### src/rtl/timer_reload_ctrl.sv
// ============================================================================
// timer_reload_ctrl
//
// Purpose
//   Reload controller for a bank of TIMER_NUM timers. Each expiry pulse on
//   time_out[i] marks channel i as pending. One pending channel per cycle is
//   granted round-robin. The granted channel's load_value slice is loaded
//   from its period register, and its pending bit clears. A second expiry on
//   a channel that is still waiting is merged into the first, and the
//   channel's sticky overflow flag is raised to record the lost event.
//
// Parameters
//   TIMER_NUM       number of timer channels
//   LOAD_W          width of one channel's load / period value
//   DEFAULT_PERIOD  reset value of every period register
//
// Ports
//   clk         in   1                   clock, rising edge
//   rst_n       in   1                   asynchronous active-low reset
//   time_out    in   TIMER_NUM           per-channel expiry pulses
//   load_value  out  TIMER_NUM*LOAD_W    reload values, channel i at [i*LOAD_W +: LOAD_W]
//   cfg_we      in   1                   period register write strobe
//   cfg_idx     in   $clog2(TIMER_NUM)   channel index for the write (out of range: ignored)
//   cfg_wdata   in   LOAD_W              period value to write
//   busy        out  1                   any channel has a reload pending (registered)
//   overflow    out  TIMER_NUM           sticky lost-event flags
//   ovf_clr     in   1                   clears all overflow flags
//
// Optional feature (macro TIMEOUT_CNT_EN)
//   cnt_idx     in   $clog2(TIMER_NUM)   channel whose event count is read
//   cnt_rdata   out  8                   saturating count of sampled time_out events
// ============================================================================
module timer_reload_ctrl #(
    parameter int TIMER_NUM      = 5,
    parameter int LOAD_W         = 10,
    parameter int DEFAULT_PERIOD = 9,
    // Width of a channel index; kept at least 1 so a single-channel build is legal.
    localparam int IDX_W = (TIMER_NUM > 1) ? $clog2(TIMER_NUM) : 1
) (
    input  logic                        clk,
    input  logic                        rst_n,
    input  logic [TIMER_NUM-1:0]        time_out,
    output logic [TIMER_NUM*LOAD_W-1:0] load_value,
    input  logic                        cfg_we,
    input  logic [IDX_W-1:0]            cfg_idx,
    input  logic [LOAD_W-1:0]           cfg_wdata,
    output logic                        busy,
    output logic [TIMER_NUM-1:0]        overflow,
    input  logic                        ovf_clr
`ifdef TIMEOUT_CNT_EN
   ,input  logic [IDX_W-1:0]            cnt_idx,
    output logic [7:0]                  cnt_rdata
`endif
);

    // ------------------------------------------------------------------------
    // State
    // ------------------------------------------------------------------------
    logic [LOAD_W-1:0]    r_period [TIMER_NUM];
    logic [LOAD_W-1:0]    r_load   [TIMER_NUM];
    logic [TIMER_NUM-1:0] r_pending;
    logic [TIMER_NUM-1:0] r_overflow;
    logic [IDX_W-1:0]     r_ptr;      // last granted channel

    // ------------------------------------------------------------------------
    // Combinational signals
    // ------------------------------------------------------------------------
    logic                 w_cfg_vld;
    logic                 w_gnt_vld;
    logic [IDX_W-1:0]     w_gnt_idx;
    logic [TIMER_NUM-1:0] w_gnt_oh;
    logic                 w_wr_hit;
    logic [LOAD_W-1:0]    w_reload_val;
    logic [TIMER_NUM-1:0] w_pend_nxt;
    logic [TIMER_NUM-1:0] w_ovf_set;
    logic [TIMER_NUM-1:0] w_ovf_nxt;

    // (base + off) modulo TIMER_NUM, for base < TIMER_NUM and 1 <= off <= TIMER_NUM.
    function automatic logic [IDX_W-1:0] wrap_add(input logic [IDX_W-1:0] base,
                                                  input int               off);
        int sum;
        sum = int'(base) + off;
        if (sum >= TIMER_NUM) begin
            sum = sum - TIMER_NUM;
        end
        return IDX_W'(sum);
    endfunction

    // Writes to channel indices that do not exist are dropped.
    assign w_cfg_vld = cfg_we && ({1'b0, cfg_idx} < (IDX_W+1)'(TIMER_NUM));

    // ------------------------------------------------------------------------
    // Round-robin arbiter: search starts one past the last grant and wraps.
    // Only registered pending bits take part, so an expiry is never granted
    // in the cycle it arrives.
    // ------------------------------------------------------------------------
    // NOTE: every variable written in an always_comb gets a default before any
    // conditional logic; otherwise a path that skips the assignment infers a latch.
    always_comb begin
        w_gnt_vld = 1'b0;
        w_gnt_idx = '0;
        for (int off = 1; off <= TIMER_NUM; off++) begin
            if (!w_gnt_vld && r_pending[wrap_add(r_ptr, off)]) begin
                w_gnt_vld = 1'b1;
                w_gnt_idx = wrap_add(r_ptr, off);
            end
        end
    end

    assign w_gnt_oh = w_gnt_vld ? (TIMER_NUM'(1) << w_gnt_idx) : '0;

    // A period write to the channel being granted goes straight through to the
    // reload, so software never races the reload with a stale value.
    assign w_wr_hit     = w_gnt_vld && w_cfg_vld && (cfg_idx == w_gnt_idx);
    assign w_reload_val = w_wr_hit ? cfg_wdata : r_period[w_gnt_idx];

    // ------------------------------------------------------------------------
    // Pending / overflow next state
    //   The grant clears a pending bit, but a new expiry on the same edge sets
    //   it again. That case is a fresh event and is not an overflow. An expiry
    //   on a pending channel that is not granted is merged and flagged. A new
    //   overflow wins over ovf_clr.
    // ------------------------------------------------------------------------
    assign w_pend_nxt = (r_pending & ~w_gnt_oh) | time_out;
    assign w_ovf_set  = time_out & r_pending & ~w_gnt_oh;
    assign w_ovf_nxt  = w_ovf_set | (ovf_clr ? '0 : r_overflow);

    // ------------------------------------------------------------------------
    // Sequential state
    // ------------------------------------------------------------------------
    // NOTE: sequential state uses non-blocking assignments so every register
    // samples the pre-edge values, regardless of statement order.
    always_ff @(posedge clk or negedge rst_n) begin
        if (!rst_n) begin
            r_pending  <= '0;
            r_overflow <= '0;
            r_ptr      <= IDX_W'(TIMER_NUM - 1);
        end else begin
            r_pending  <= w_pend_nxt;
            r_overflow <= w_ovf_nxt;
            if (w_gnt_vld) begin
                r_ptr <= w_gnt_idx;
            end
        end
    end

    // NOTE: the period and load arrays are reset on purpose. They are small
    // register files with defined reset contents, not RAMs, so a reset does
    // not prevent them from being mapped efficiently.
    always_ff @(posedge clk or negedge rst_n) begin
        if (!rst_n) begin
            for (int i = 0; i < TIMER_NUM; i++) begin
                r_period[i] <= LOAD_W'(DEFAULT_PERIOD);
                r_load[i]   <= '0;
            end
        end else begin
            if (w_cfg_vld) begin
                r_period[cfg_idx] <= cfg_wdata;
            end
            for (int i = 0; i < TIMER_NUM; i++) begin
                if (w_gnt_oh[i]) begin
                    r_load[i] <= w_reload_val;
                end
            end
        end
    end

    // ------------------------------------------------------------------------
    // Outputs
    // ------------------------------------------------------------------------
    for (genvar g = 0; g < TIMER_NUM; g++) begin : g_pack
        assign load_value[g*LOAD_W +: LOAD_W] = r_load[g];
    end

    assign busy     = |r_pending;
    assign overflow = r_overflow;

`ifdef TIMEOUT_CNT_EN
    // ------------------------------------------------------------------------
    // Per-channel event counters, saturating at 255
    // ------------------------------------------------------------------------
    logic [7:0] r_cnt [TIMER_NUM];

    always_ff @(posedge clk or negedge rst_n) begin
        if (!rst_n) begin
            for (int i = 0; i < TIMER_NUM; i++) begin
                r_cnt[i] <= '0;
            end
        end else begin
            for (int i = 0; i < TIMER_NUM; i++) begin
                if (time_out[i] && (r_cnt[i] != 8'hFF)) begin
                    r_cnt[i] <= r_cnt[i] + 8'd1;
                end
            end
        end
    end

    assign cnt_rdata = ({1'b0, cnt_idx} < (IDX_W+1)'(TIMER_NUM)) ? r_cnt[cnt_idx] : 8'd0;
`endif

endmodule

### config.mk
export PLATFORM = ihp-sg13g2
export DESIGN_NAME = timer_reload_ctrl
export DESIGN_NICKNAME = d
export VERILOG_FILES = /design/src/rtl/timer_reload_ctrl.sv
export SDC_FILE = /design/constraint.sdc
export NUM_CORES = 1
export LEC_CHECK = 0
export BUFFER_PORTS_ARGS = -buffer_cell sg13g2_buf_2
export CORE_UTILIZATION = 34
export CTS_CLUSTER_SIZE = 7
export DETAILED_ROUTE_END_ITERATION = 8
export HOLD_SLACK_MARGIN = 0.05
export PLACE_DENSITY = 0.56
export SLEW_MARGIN = 20
export SYNTH_ARGS = -nofsm -noshare
export SYNTH_HDL_FRONTEND = slang
export SYNTH_SLANG_ARGS = --single-unit
### constraint.sdc
create_clock -name clk -period 2.5 [get_ports clk]
set_clock_uncertainty 0.15 [all_clocks]
set_input_delay 0.125 -clock clk [delete_from_list [all_inputs] [get_ports clk]]
set_output_delay 0.125 -clock clk [all_outputs]
set_load 0.05 [all_outputs]
==> flow_summary.toml, run 1 <==
[outcome]
status = "finished with violations"
violations = "fanout limit"

[cells_and_area]
fin_nets = 798
syn_to_final_growth_pct = 29.6
diodes = 0
final_common_cell = "dfrbpq_1"
drive_gt1_share_pct = 25.0
fillers = 1812
layout_common_cells = "108 x dfrbpq_1, 100 x buf_2, 93 x mux2_1, 76 x buf_1, 40 x buf_8"

[placement]
gp_congestion = 0.473
portBuffers = 77
dp_hpwl_um = 17400

[routing]
drtPass1Iterations = 4
first_iter_violations = 291
ant_nets = 0
drt-total-wl_um = 23300
wl_per_cell_um = 29.5
metal2_length_um = 11500
via_per_inst = 6.34
drc = 0
wl_metal3_um = 11100
via_count = 4999
wl_metal4_um = 676

[global_route]
metal4_usage_pct = 0
grt_max_degree = 17
use_metal2_pct = 16.2
gr-usage-metal3_pct = 11.7
antenna_found_initial = 0
busiest_layer = "Metal2"
grt_pass1_vias = 5260
overflow = 0
grt_pass1_wl_um = 35800
globalRouteTotalUtil_pct = 6.87

[floorplan]
dieArea_sq_um = 45400
rows = 46
start_util_pct = 35.0
pin_count = 78
taps = 0
core-area_sq_um = 30900
die_x_um = 213
fp.dieH_um = 213

[clock_network]
clock-sinks = 113
cts.clk_slew.worst_paths_ns = 0.02
root_buffer = "buf_8"
cts_made_buffers = 49
clk_latency_ns = 0.37
htreeDepth = 5
cts_tree = "built"
cts_buffer_depth = 3

[synthesis]
synth-simple-area-share_pct = 14.6
synth_compound_area_share_pct = 9.80
ys_ff_latch = 113
synth_area_per_cell_sq_um = 19.2
synth_top_area_cell = "dfrbpq_1"
synth_warnings = 1
synth_top_area_share_pct = 51.3
yosysUniqueCellTypes = 34
ys_seq_area_share_pct = 51.3
synth_area_sq_um = 10800
synth_comb_area_leader = "multiplexers"
yosys.area_share.xor_xnor_pct = 0.269
synth.net_count = 583
syn_inst = 561
synth_area_leaders = "dfrbpq_1 51%, mux2_1 17%, o21ai_1 2.9%, nor2_1 2.6%, a21oi_1 2.0%"
synth_mux_area_share_pct = 17.9

[critical_path]
cp_data_arrival_time_ns = 2.47
setup.worst_path.class = "flip-flop to flip-flop"
required_ns = 2.60
crit_chain = "mux2_2 > mux2_1 > a22oi_1 > buf_2 > nor4_1 > nor4_2 > buf_1 > nand2_2 > buf_2 > nor4_1 > nor4_2 > mux2_2 > mux2_1"
end_kind = "flip-flop"
worstPathMaxFanout = 7
slowest_stage = "dfrbpq_2"
max_stage_delay_ns = 0.23
critPathLaunchType = "flip-flop"
reg2reg_depth = 13

[hold_path]
hold_path.class = "flip-flop to flip-flop"
holdPathStages = 2

[timing]
clock.fmax_ghz = 0.422
drv_fanout = 1
final_max_slew_viol_count = 0
rsz0062_at_grt = "true"
setup_viol = 0
period_share_pct = 94.8
min_period_ns = 2.37
max_slew_margin_pct = 85.2
finalHoldViolCount = 0
setup_tns_ns = 0
tightest_slew_ns = 0.370

[job]
max-cap-violations = 0
cell families after synthesis:
group | after synthesis
xor gates and xnor gates | 2
muxes | 105
DFF | 113
buffers and inverters | 67
and+or+nand+nor | 175
AOI/OAI and AO/OA | 99
synth_stat cells:
master    instances
dfrbpq_1        113
mux2_1           99
nor2_1           38
o21ai_1          35
nand2_1          27
a21oi_1          24
nand2b_1         23
inv_1            19
buf_1            17
buf_2            17
and2_1           15
nor4_1           15
a22oi_1          12
nand3_1          11
a21oi_2          10
a221oi_1         10
buf_4             9
nor2b_1           9
a21o_1            8
nor3_1            7
or2_1             7
nand4_1           6
or3_1             6
mux2_2            5
nand3b_1          5
and3_1            4
buf_16            2
buf_8             2
inv_2             1
mux4_1            1
nor4_2            1
or4_1             1
xnor2_1           1
xor2_1            1
registers in the layout (all words and copies together), names as in the netlist:
name,count
overflow,5
r_ptr,3
r_pending,5
load_value,50
r_period,50
worst paths after layout:
kind	start	endpoint	slack (ns)
setup / recovery	r_ptr[0]	load_value[38]	0.13
hold / removal	load_value[20]	load_value[20]	0.13
setup reg to reg	r_ptr[0]	load_value[38]	0.13
hold reg to reg	load_value[20]	load_value[20]	0.13
max in group asynchronous	rst_n	r_pending[2]	1.26
min in group asynchronous	rst_n	load_value[40]	0.36
per-layer routing:
layer   vias to the layer above  part of all wire (%)
Metal1                     2519                     -
Metal5                        -                0.0043
Metal3                      134                    48
Metal4                        2                   2.9
Metal2                     2344                    50
cell type report:
cell class / count / area [sq um] / area share, %
flip-flops and latches: 113 / 5540 / 39.6
clock inverters: 15 / 81.6 / 0.584
clock buffers: 49 / 1500 / 10.8
inverters: 20 / 111 / 0.791
multi-input cells: 381 / 4680 / 33.4
repair buffers: 211 / 2070 / 14.8
critical path: cells and delay by family (launching register included):
kind / cells / cell delay, ns
simple gates: 5 / 0.63
buf+inv: 3 / 0.43
mux: 4 / 0.68
compound gates: 1 / 0.12
flops: 1 / 0.23
per-stage QoR:
| step | area [sq um] | cells | hold slack [ns] | setup slack (ns) | util (%) |
|---|---|---|---|---|---|
| after detailed placement | 11800 | 686 | 0.129 | -0.0163 | 38.1 |
| after global placement | 11800 | 686 | 0.121 | 0.0205 | 38.1 |
| after global routing | 14000 | 789 | 0.123 | -0.0116 | 45.3 |
| final | 14000 | 789 | 0.132 | 0.130 | 45.3 |
| after floorplan | 10800 | 561 | 0.0472 | 0.211 | - |
| after CTS | 13800 | 778 | 0.111 | 0.00487 | 44.6 |
timing repair:
action,CTS,global route
setup buffers,5,11
hold endpoints to repair,104,0
hold buffers,23,0
pin swaps,1,9
setup endpoints to repair,20,54
gates resized for setup,2,31
Power of run 1 is left out: the tool's default activity adds up to more than one toggle a clock period on the data nets, which glitch-free logic cannot reach.
==> inputs of run 2 (changes only) <==
==> constraint.sdc (replaced) <==
create_clock -name clk -period 2.5 [get_ports clk]
set_clock_uncertainty 0.15 [all_clocks]
set_input_delay 0.375 -clock clk [delete_from_list [all_inputs] [get_ports clk]]
set_output_delay 0.375 -clock clk [all_outputs]
set_load 0.05 [all_outputs]
==> run 2 against run 1 <==
Against the previous run:
- the flow still finishes with violations (fanout limit)
- via count fell by 1.3%
- setup slack got worse by 0.024 ns
- non-clock buffer count fell by 21
- global-route usage barely moved
- sequential share of layout area rose by 1.0 points
- design area fell by 2.6%
==> flow_summary.toml, run 2 (same netlist as run 1, synthesis figures left out) <==
[timing]
clock.fmax_ghz = 0.418
max_slew_margin_pct = 83.5
setup_tns_ns = 0
hold_ws_ns = 0.0764
period_share_pct = 95.8
drv_fanout = 1
tightest_slew_ns = 0.414
setup_viol = 0
setup_ws_ns = 0.106
finalHoldViolCount = 0
final_max_slew_viol_count = 0
min_period_ns = 2.39

[floorplan]
dieArea_sq_um = 45400
start_util_pct = 35.0
fp.dieH_um = 213
die_x_um = 213
pin_count = 78
taps = 0
rows = 46
core-area_sq_um = 30900

[critical_path]
required_ns = 2.59
setup.worst_path.class = "flip-flop to flip-flop"
critPathLaunchType = "flip-flop"
reg2reg_slack_ns = 0.11
cp_data_arrival_time_ns = 2.49
end_kind = "flip-flop"
worstPathMaxFanout = 8
reg2reg_depth = 12

[global_route]
busiest_layer = "Metal2"
metal4_usage_pct = 0.0584
overflow = 0
grt_pass1_wl_um = 35200
globalRouteTotalUtil_pct = 6.83
grt_pass1_vias = 5053
gr-usage-metal3_pct = 11.4
use_metal2_pct = 16.4
antenna_found_initial = 0
grt_max_degree = 17

[cells_and_area]
syn_to_final_growth_pct = 26.3
diodes = 0
fin_cells = 768
drive_gt1_share_pct = 25.3
layout_common_cells = "111 x dfrbpq_1, 103 x buf_2, 94 x mux2_1, 70 x buf_1, 37 x nor2_1"
final_common_cell = "dfrbpq_1"
fin_nets = 777

[clock_network]
cts_made_buffers = 49
clock-sinks = 113
cts_buffer_depth = 3
root_buffer = "buf_8"
cts_tree = "built"
clk_latency_ns = 0.37
htreeDepth = 5
cts.clk_slew.worst_paths_ns = 0.03

[routing]
drc = 0
first_iter_violations = 261
wl_metal4_um = 722
drtPass1Iterations = 5
metal2_length_um = 11400
wl_per_cell_um = 30.1
drt-total-wl_um = 23100
wl_metal3_um = 10900
via_per_inst = 6.42
ant_nets = 0
via_count = 4933

[hold_path]
holdPathStages = 2
hold_path.class = "input port to flip-flop"

[job]
max-cap-violations = 0

[placement]
portBuffers = 77
dp_hpwl_um = 17200
gp_congestion = 0.457
dp_slack_ns = -0.0871
dp_cells = 682

[outcome]
violations = "fanout limit"
status = "finished with violations"
==> run 2: cell types whose count changed in the layout (fill, tap and decap cells not counted), sizes merged <==
cell         before  now
dlygate4sd3      23    8
buf             237  231
==> run 2: metal layers <==
layer   part of all wire, %  vias to the layer above
Metal3                   47                      136
Metal2                   49                     2318
Metal1                    -                     2475
Metal5                 0.10                        -
Metal4                  3.1                        4
==> run 2: what timing repair did <==
action	4_1_cts	5_1_grt
endpoints found under the hold margin	14	0
setup buffers	0	14
endpoints found under the setup margin	40	52
resized for setup	4	25
hold buffers	8	0
pin swaps	0	5
==> run 2: worst max-delay path: stages (launching register included) <==
cell and delay [ns]:
dfrbpq_2 0.23, mux2_2 0.22, mux4_1 0.27, buf_2 0.14
a221oi_1 0.13, nand3b_1 0.12, o21ai_1 0.09, mux2_1 0.14
o21ai_1 0.10, nand4_1 0.17, buf_2 0.16, mux2_2 0.20
mux2_1 0.14
==> run 2: worst paths after layout <==
| path | startpoint | endpoint |
|---|---|---|
| min reg2reg | load_value[20] | load_value[20] |
| max reg2reg | r_ptr[0] | load_value[47] |
| max in group asynchronous | rst_n | load_value[10] |
| max | r_ptr[0] | load_value[47] |
| min | cfg_wdata[2] | r_period[32] |
| min in group asynchronous | rst_n | load_value[2] |
==> run 2: cell type report <==
class                      count  area, sq um
multi-input combinational    381         4660
clock inverter                15         81.6
inverter                      20          111
clock buffer                  49         1500
fill                        1789        17300
timing repair buffer         190         1730
sequential                   113         5540
==> run 2: per-stage QoR <==
stage | area (sq um) | util (%)
global placement | 11700 | 37.9
finish | 13600 | 44.1
CTS | 13400 | 43.4
detailed placement | 11700 | 37.9
global route | 13600 | 44.1
floorplan | 10800 | -
Power of run 2 is left out for the same reason.
==> inputs of run 3 (changes only) <==
PLACE_DENSITY = 0.54   (was 0.56)
clock period = 3.1 ns   (was 2.5 ns; I/O delays follow)
==> run 3 against run 2 <==
Against the previous run:
- the flow still finishes with violations (fanout limit)
- first-iteration DRC count up 5.4%
- count of clock-buffer cells in the layout unchanged
- setup slack better by 0.041 ns
- die area unchanged
- design area shrank 3.9%
- global-route usage is essentially flat
- utilization shrank 1.7 points
- sequential share of layout area is 1.6 points higher
- critical path depth up 4
- flip-flop and latch count unchanged
- register-to-register slack better by 0.04 ns
- non-clock buffer count shrank 42
- critical path type unchanged
- largest cell class unchanged
==> flow_summary.toml, run 3 (same netlist as run 1, synthesis figures left out) <==
[critical_path]
crit_cells = 16
setup.worst_path.class = "flip-flop to flip-flop"
crit_chain = "buf_1 > buf_1 > inv_1 > mux2_1 > a22oi_1 > or3_1 > a221oi_1 > buf_2 > nand3b_1 > o21ai_1 > nand4_1 > buf_2 > buf_1 > buf_1 > mux2_1 > o21ai_1"
max_stage_delay_ns = 0.22
crit_end = "load_value[23]"
cp_common_cell = "buf_1"
setup.worst_path.start = "r_ptr[1]"
cp_top_family = "buffers and inverters"
slowest_stage = "dfrbpq_1"
reg2reg_depth = 16
cp_data_arrival_time_ns = 3.04
path_buf_inv = 7
critPathLaunchType = "flip-flop"
end_kind = "flip-flop"
reg2reg_slack_ns = 0.15
r2r_start = "r_ptr[1]"
required_ns = 3.19
worstPathMaxFanout = 8
rr_endpoint = "load_value[23]"

[timing]
min_period_ns = 2.95
max_slew_margin_pct = 82.2
tightest_slew_ns = 0.446
period_share_pct = 95.3
setup_tns_ns = 0
setup_viol = 0
final_max_slew_viol_count = 0
drv_fanout = 1
finalHoldViolCount = 0
clock.fmax_ghz = 0.339
rsz0062_at_grt = "false"

[placement]
gp_congestion = 0.476
dp_hpwl_um = 17200
portBuffers = 77

[floorplan]
core-area_sq_um = 30900
start_util_pct = 35.0
rows = 46
taps = 0
die_x_um = 213
fp.dieH_um = 213
pin_count = 78
dieArea_sq_um = 45400

[cells_and_area]
diodes = 0
syn_to_final_growth_pct = 21.3
final_common_cell = "dfrbpq_1"
layout_common_cells = "113 x dfrbpq_1, 99 x mux2_1, 82 x buf_2, 64 x buf_1, 38 x nor2_1"
drive_gt1_share_pct = 20.8
fillers = 1855
fin_nets = 735

[global_route]
grt_pass1_wl_um = 35200
grt_pass1_vias = 5053
grt_max_degree = 17
globalRouteTotalUtil_pct = 6.78
antenna_found_initial = 0
overflow = 0

[clock_network]
cts_made_buffers = 49
cts_buffer_depth = 3
cts_tree = "built"
root_buffer = "buf_8"
cts.clk_slew.worst_paths_ns = 0.02
htreeDepth = 5
cts-hold-fix-buffers = 0
clk_latency_ns = 0.37
clock-sinks = 113

[routing]
via_per_inst = 6.59
drc = 0
via_count = 4784
ant_nets = 0
wl_per_cell_um = 31.5
first_iter_violations = 275
drtPass1Iterations = 4
drt-total-wl_um = 22900

[outcome]
violations = "fanout limit"
status = "finished with violations"

[job]
max-cap-violations = 0

[hold_path]
hold_path.class = "input port to flip-flop"
==> run 3: cell types whose count changed in the layout (fill, tap and decap cells not counted), moves of 5 or more <==
cell | before | now
buf_2 | 103 | 82
dlygate4sd3_1 | 8 | 0
buf_1 | 70 | 64
buf_4 | 6 | 0
mux2_1 | 94 | 99
mux2_2 | 10 | 5
==> run 3: how the worst min path moves through the flow <==
| stage | start | end | slack, ns | cells past startpoint |
|---|---|---|---|---|
| 2_1_floorplan | r_period[42] | r_period[42] | 0.11 | 2 |
| 3_3_place_gp | r_period[42] | r_period[42] | 0.12 | 2 |
| 3_5_place_dp | r_period[45] | r_period[45] | 0.12 | 2 |
| 4_1_cts | time_out[1] | r_pending[1] | 0.10 | 2 |
| 5_1_grt | cfg_wdata[3] | r_period[43] | 0.10 | 2 |
| 6_report | time_out[1] | r_pending[1] | 0.13 | 2 |
==> run 3: worst reg2reg max path: cells and delay by family, from the launching register on <==
kind / cells / stage delay, ns
buffers and inverters: 7 / 1.14
AO/OA/AOI/OAI: 4 / 0.58
AND/OR/NAND/NOR: 3 / 0.44
multiplexers: 2 / 0.32
flip-flops: 1 / 0.22
==> run 3: per-layer routing <==
| layer | vias to the layer above | routed length, um | part of all wire [%] | GRT usage, % |
|---|---|---|---|---|
| Metal1 | 2393 | - | - | - |
| Metal2 | 2311 | 10800 | 47 | 15.3 |
| Metal3 | 80 | 11600 | 51 | 12.1 |
| Metal4 | 0 | 448 | 2.0 | 0 |
| Metal5 | - | 0 | 0 | 0 |
==> run 3: final cells by class <==
cell class	count	area (sq um)	area share [%]
sequential	113	5540	42.3
multi-input combinational	381	4600	35.2
clock buffer	49	1500	11.5
timing repair buffer	148	1260	9.59
inverter	20	111	0.845
clock inverter	15	81.6	0.624
==> run 3: timing repair <==
item | in CTS | in global routing
endpoints found under the setup margin | 0 | 44
setup buffers | 0 | 5
gates resized for setup | 0 | 1
==> run 3: per-stage QoR <==
step                cell area [sq um]  instances  hold WS (ns)  utilization, %  setup slack [ns]
floorplan                       10800        561         0.110               -             0.811
global placement                11500        657         0.120            37.1             0.234
detailed placement              11500        657         0.124            37.1             0.142
CTS                             13000        721         0.100            42.3             0.145
global route                    13100        726         0.101            42.4           0.00495
finish                          13100        726         0.126            42.4             0.147
Power of run 3 is left out for the same reason.
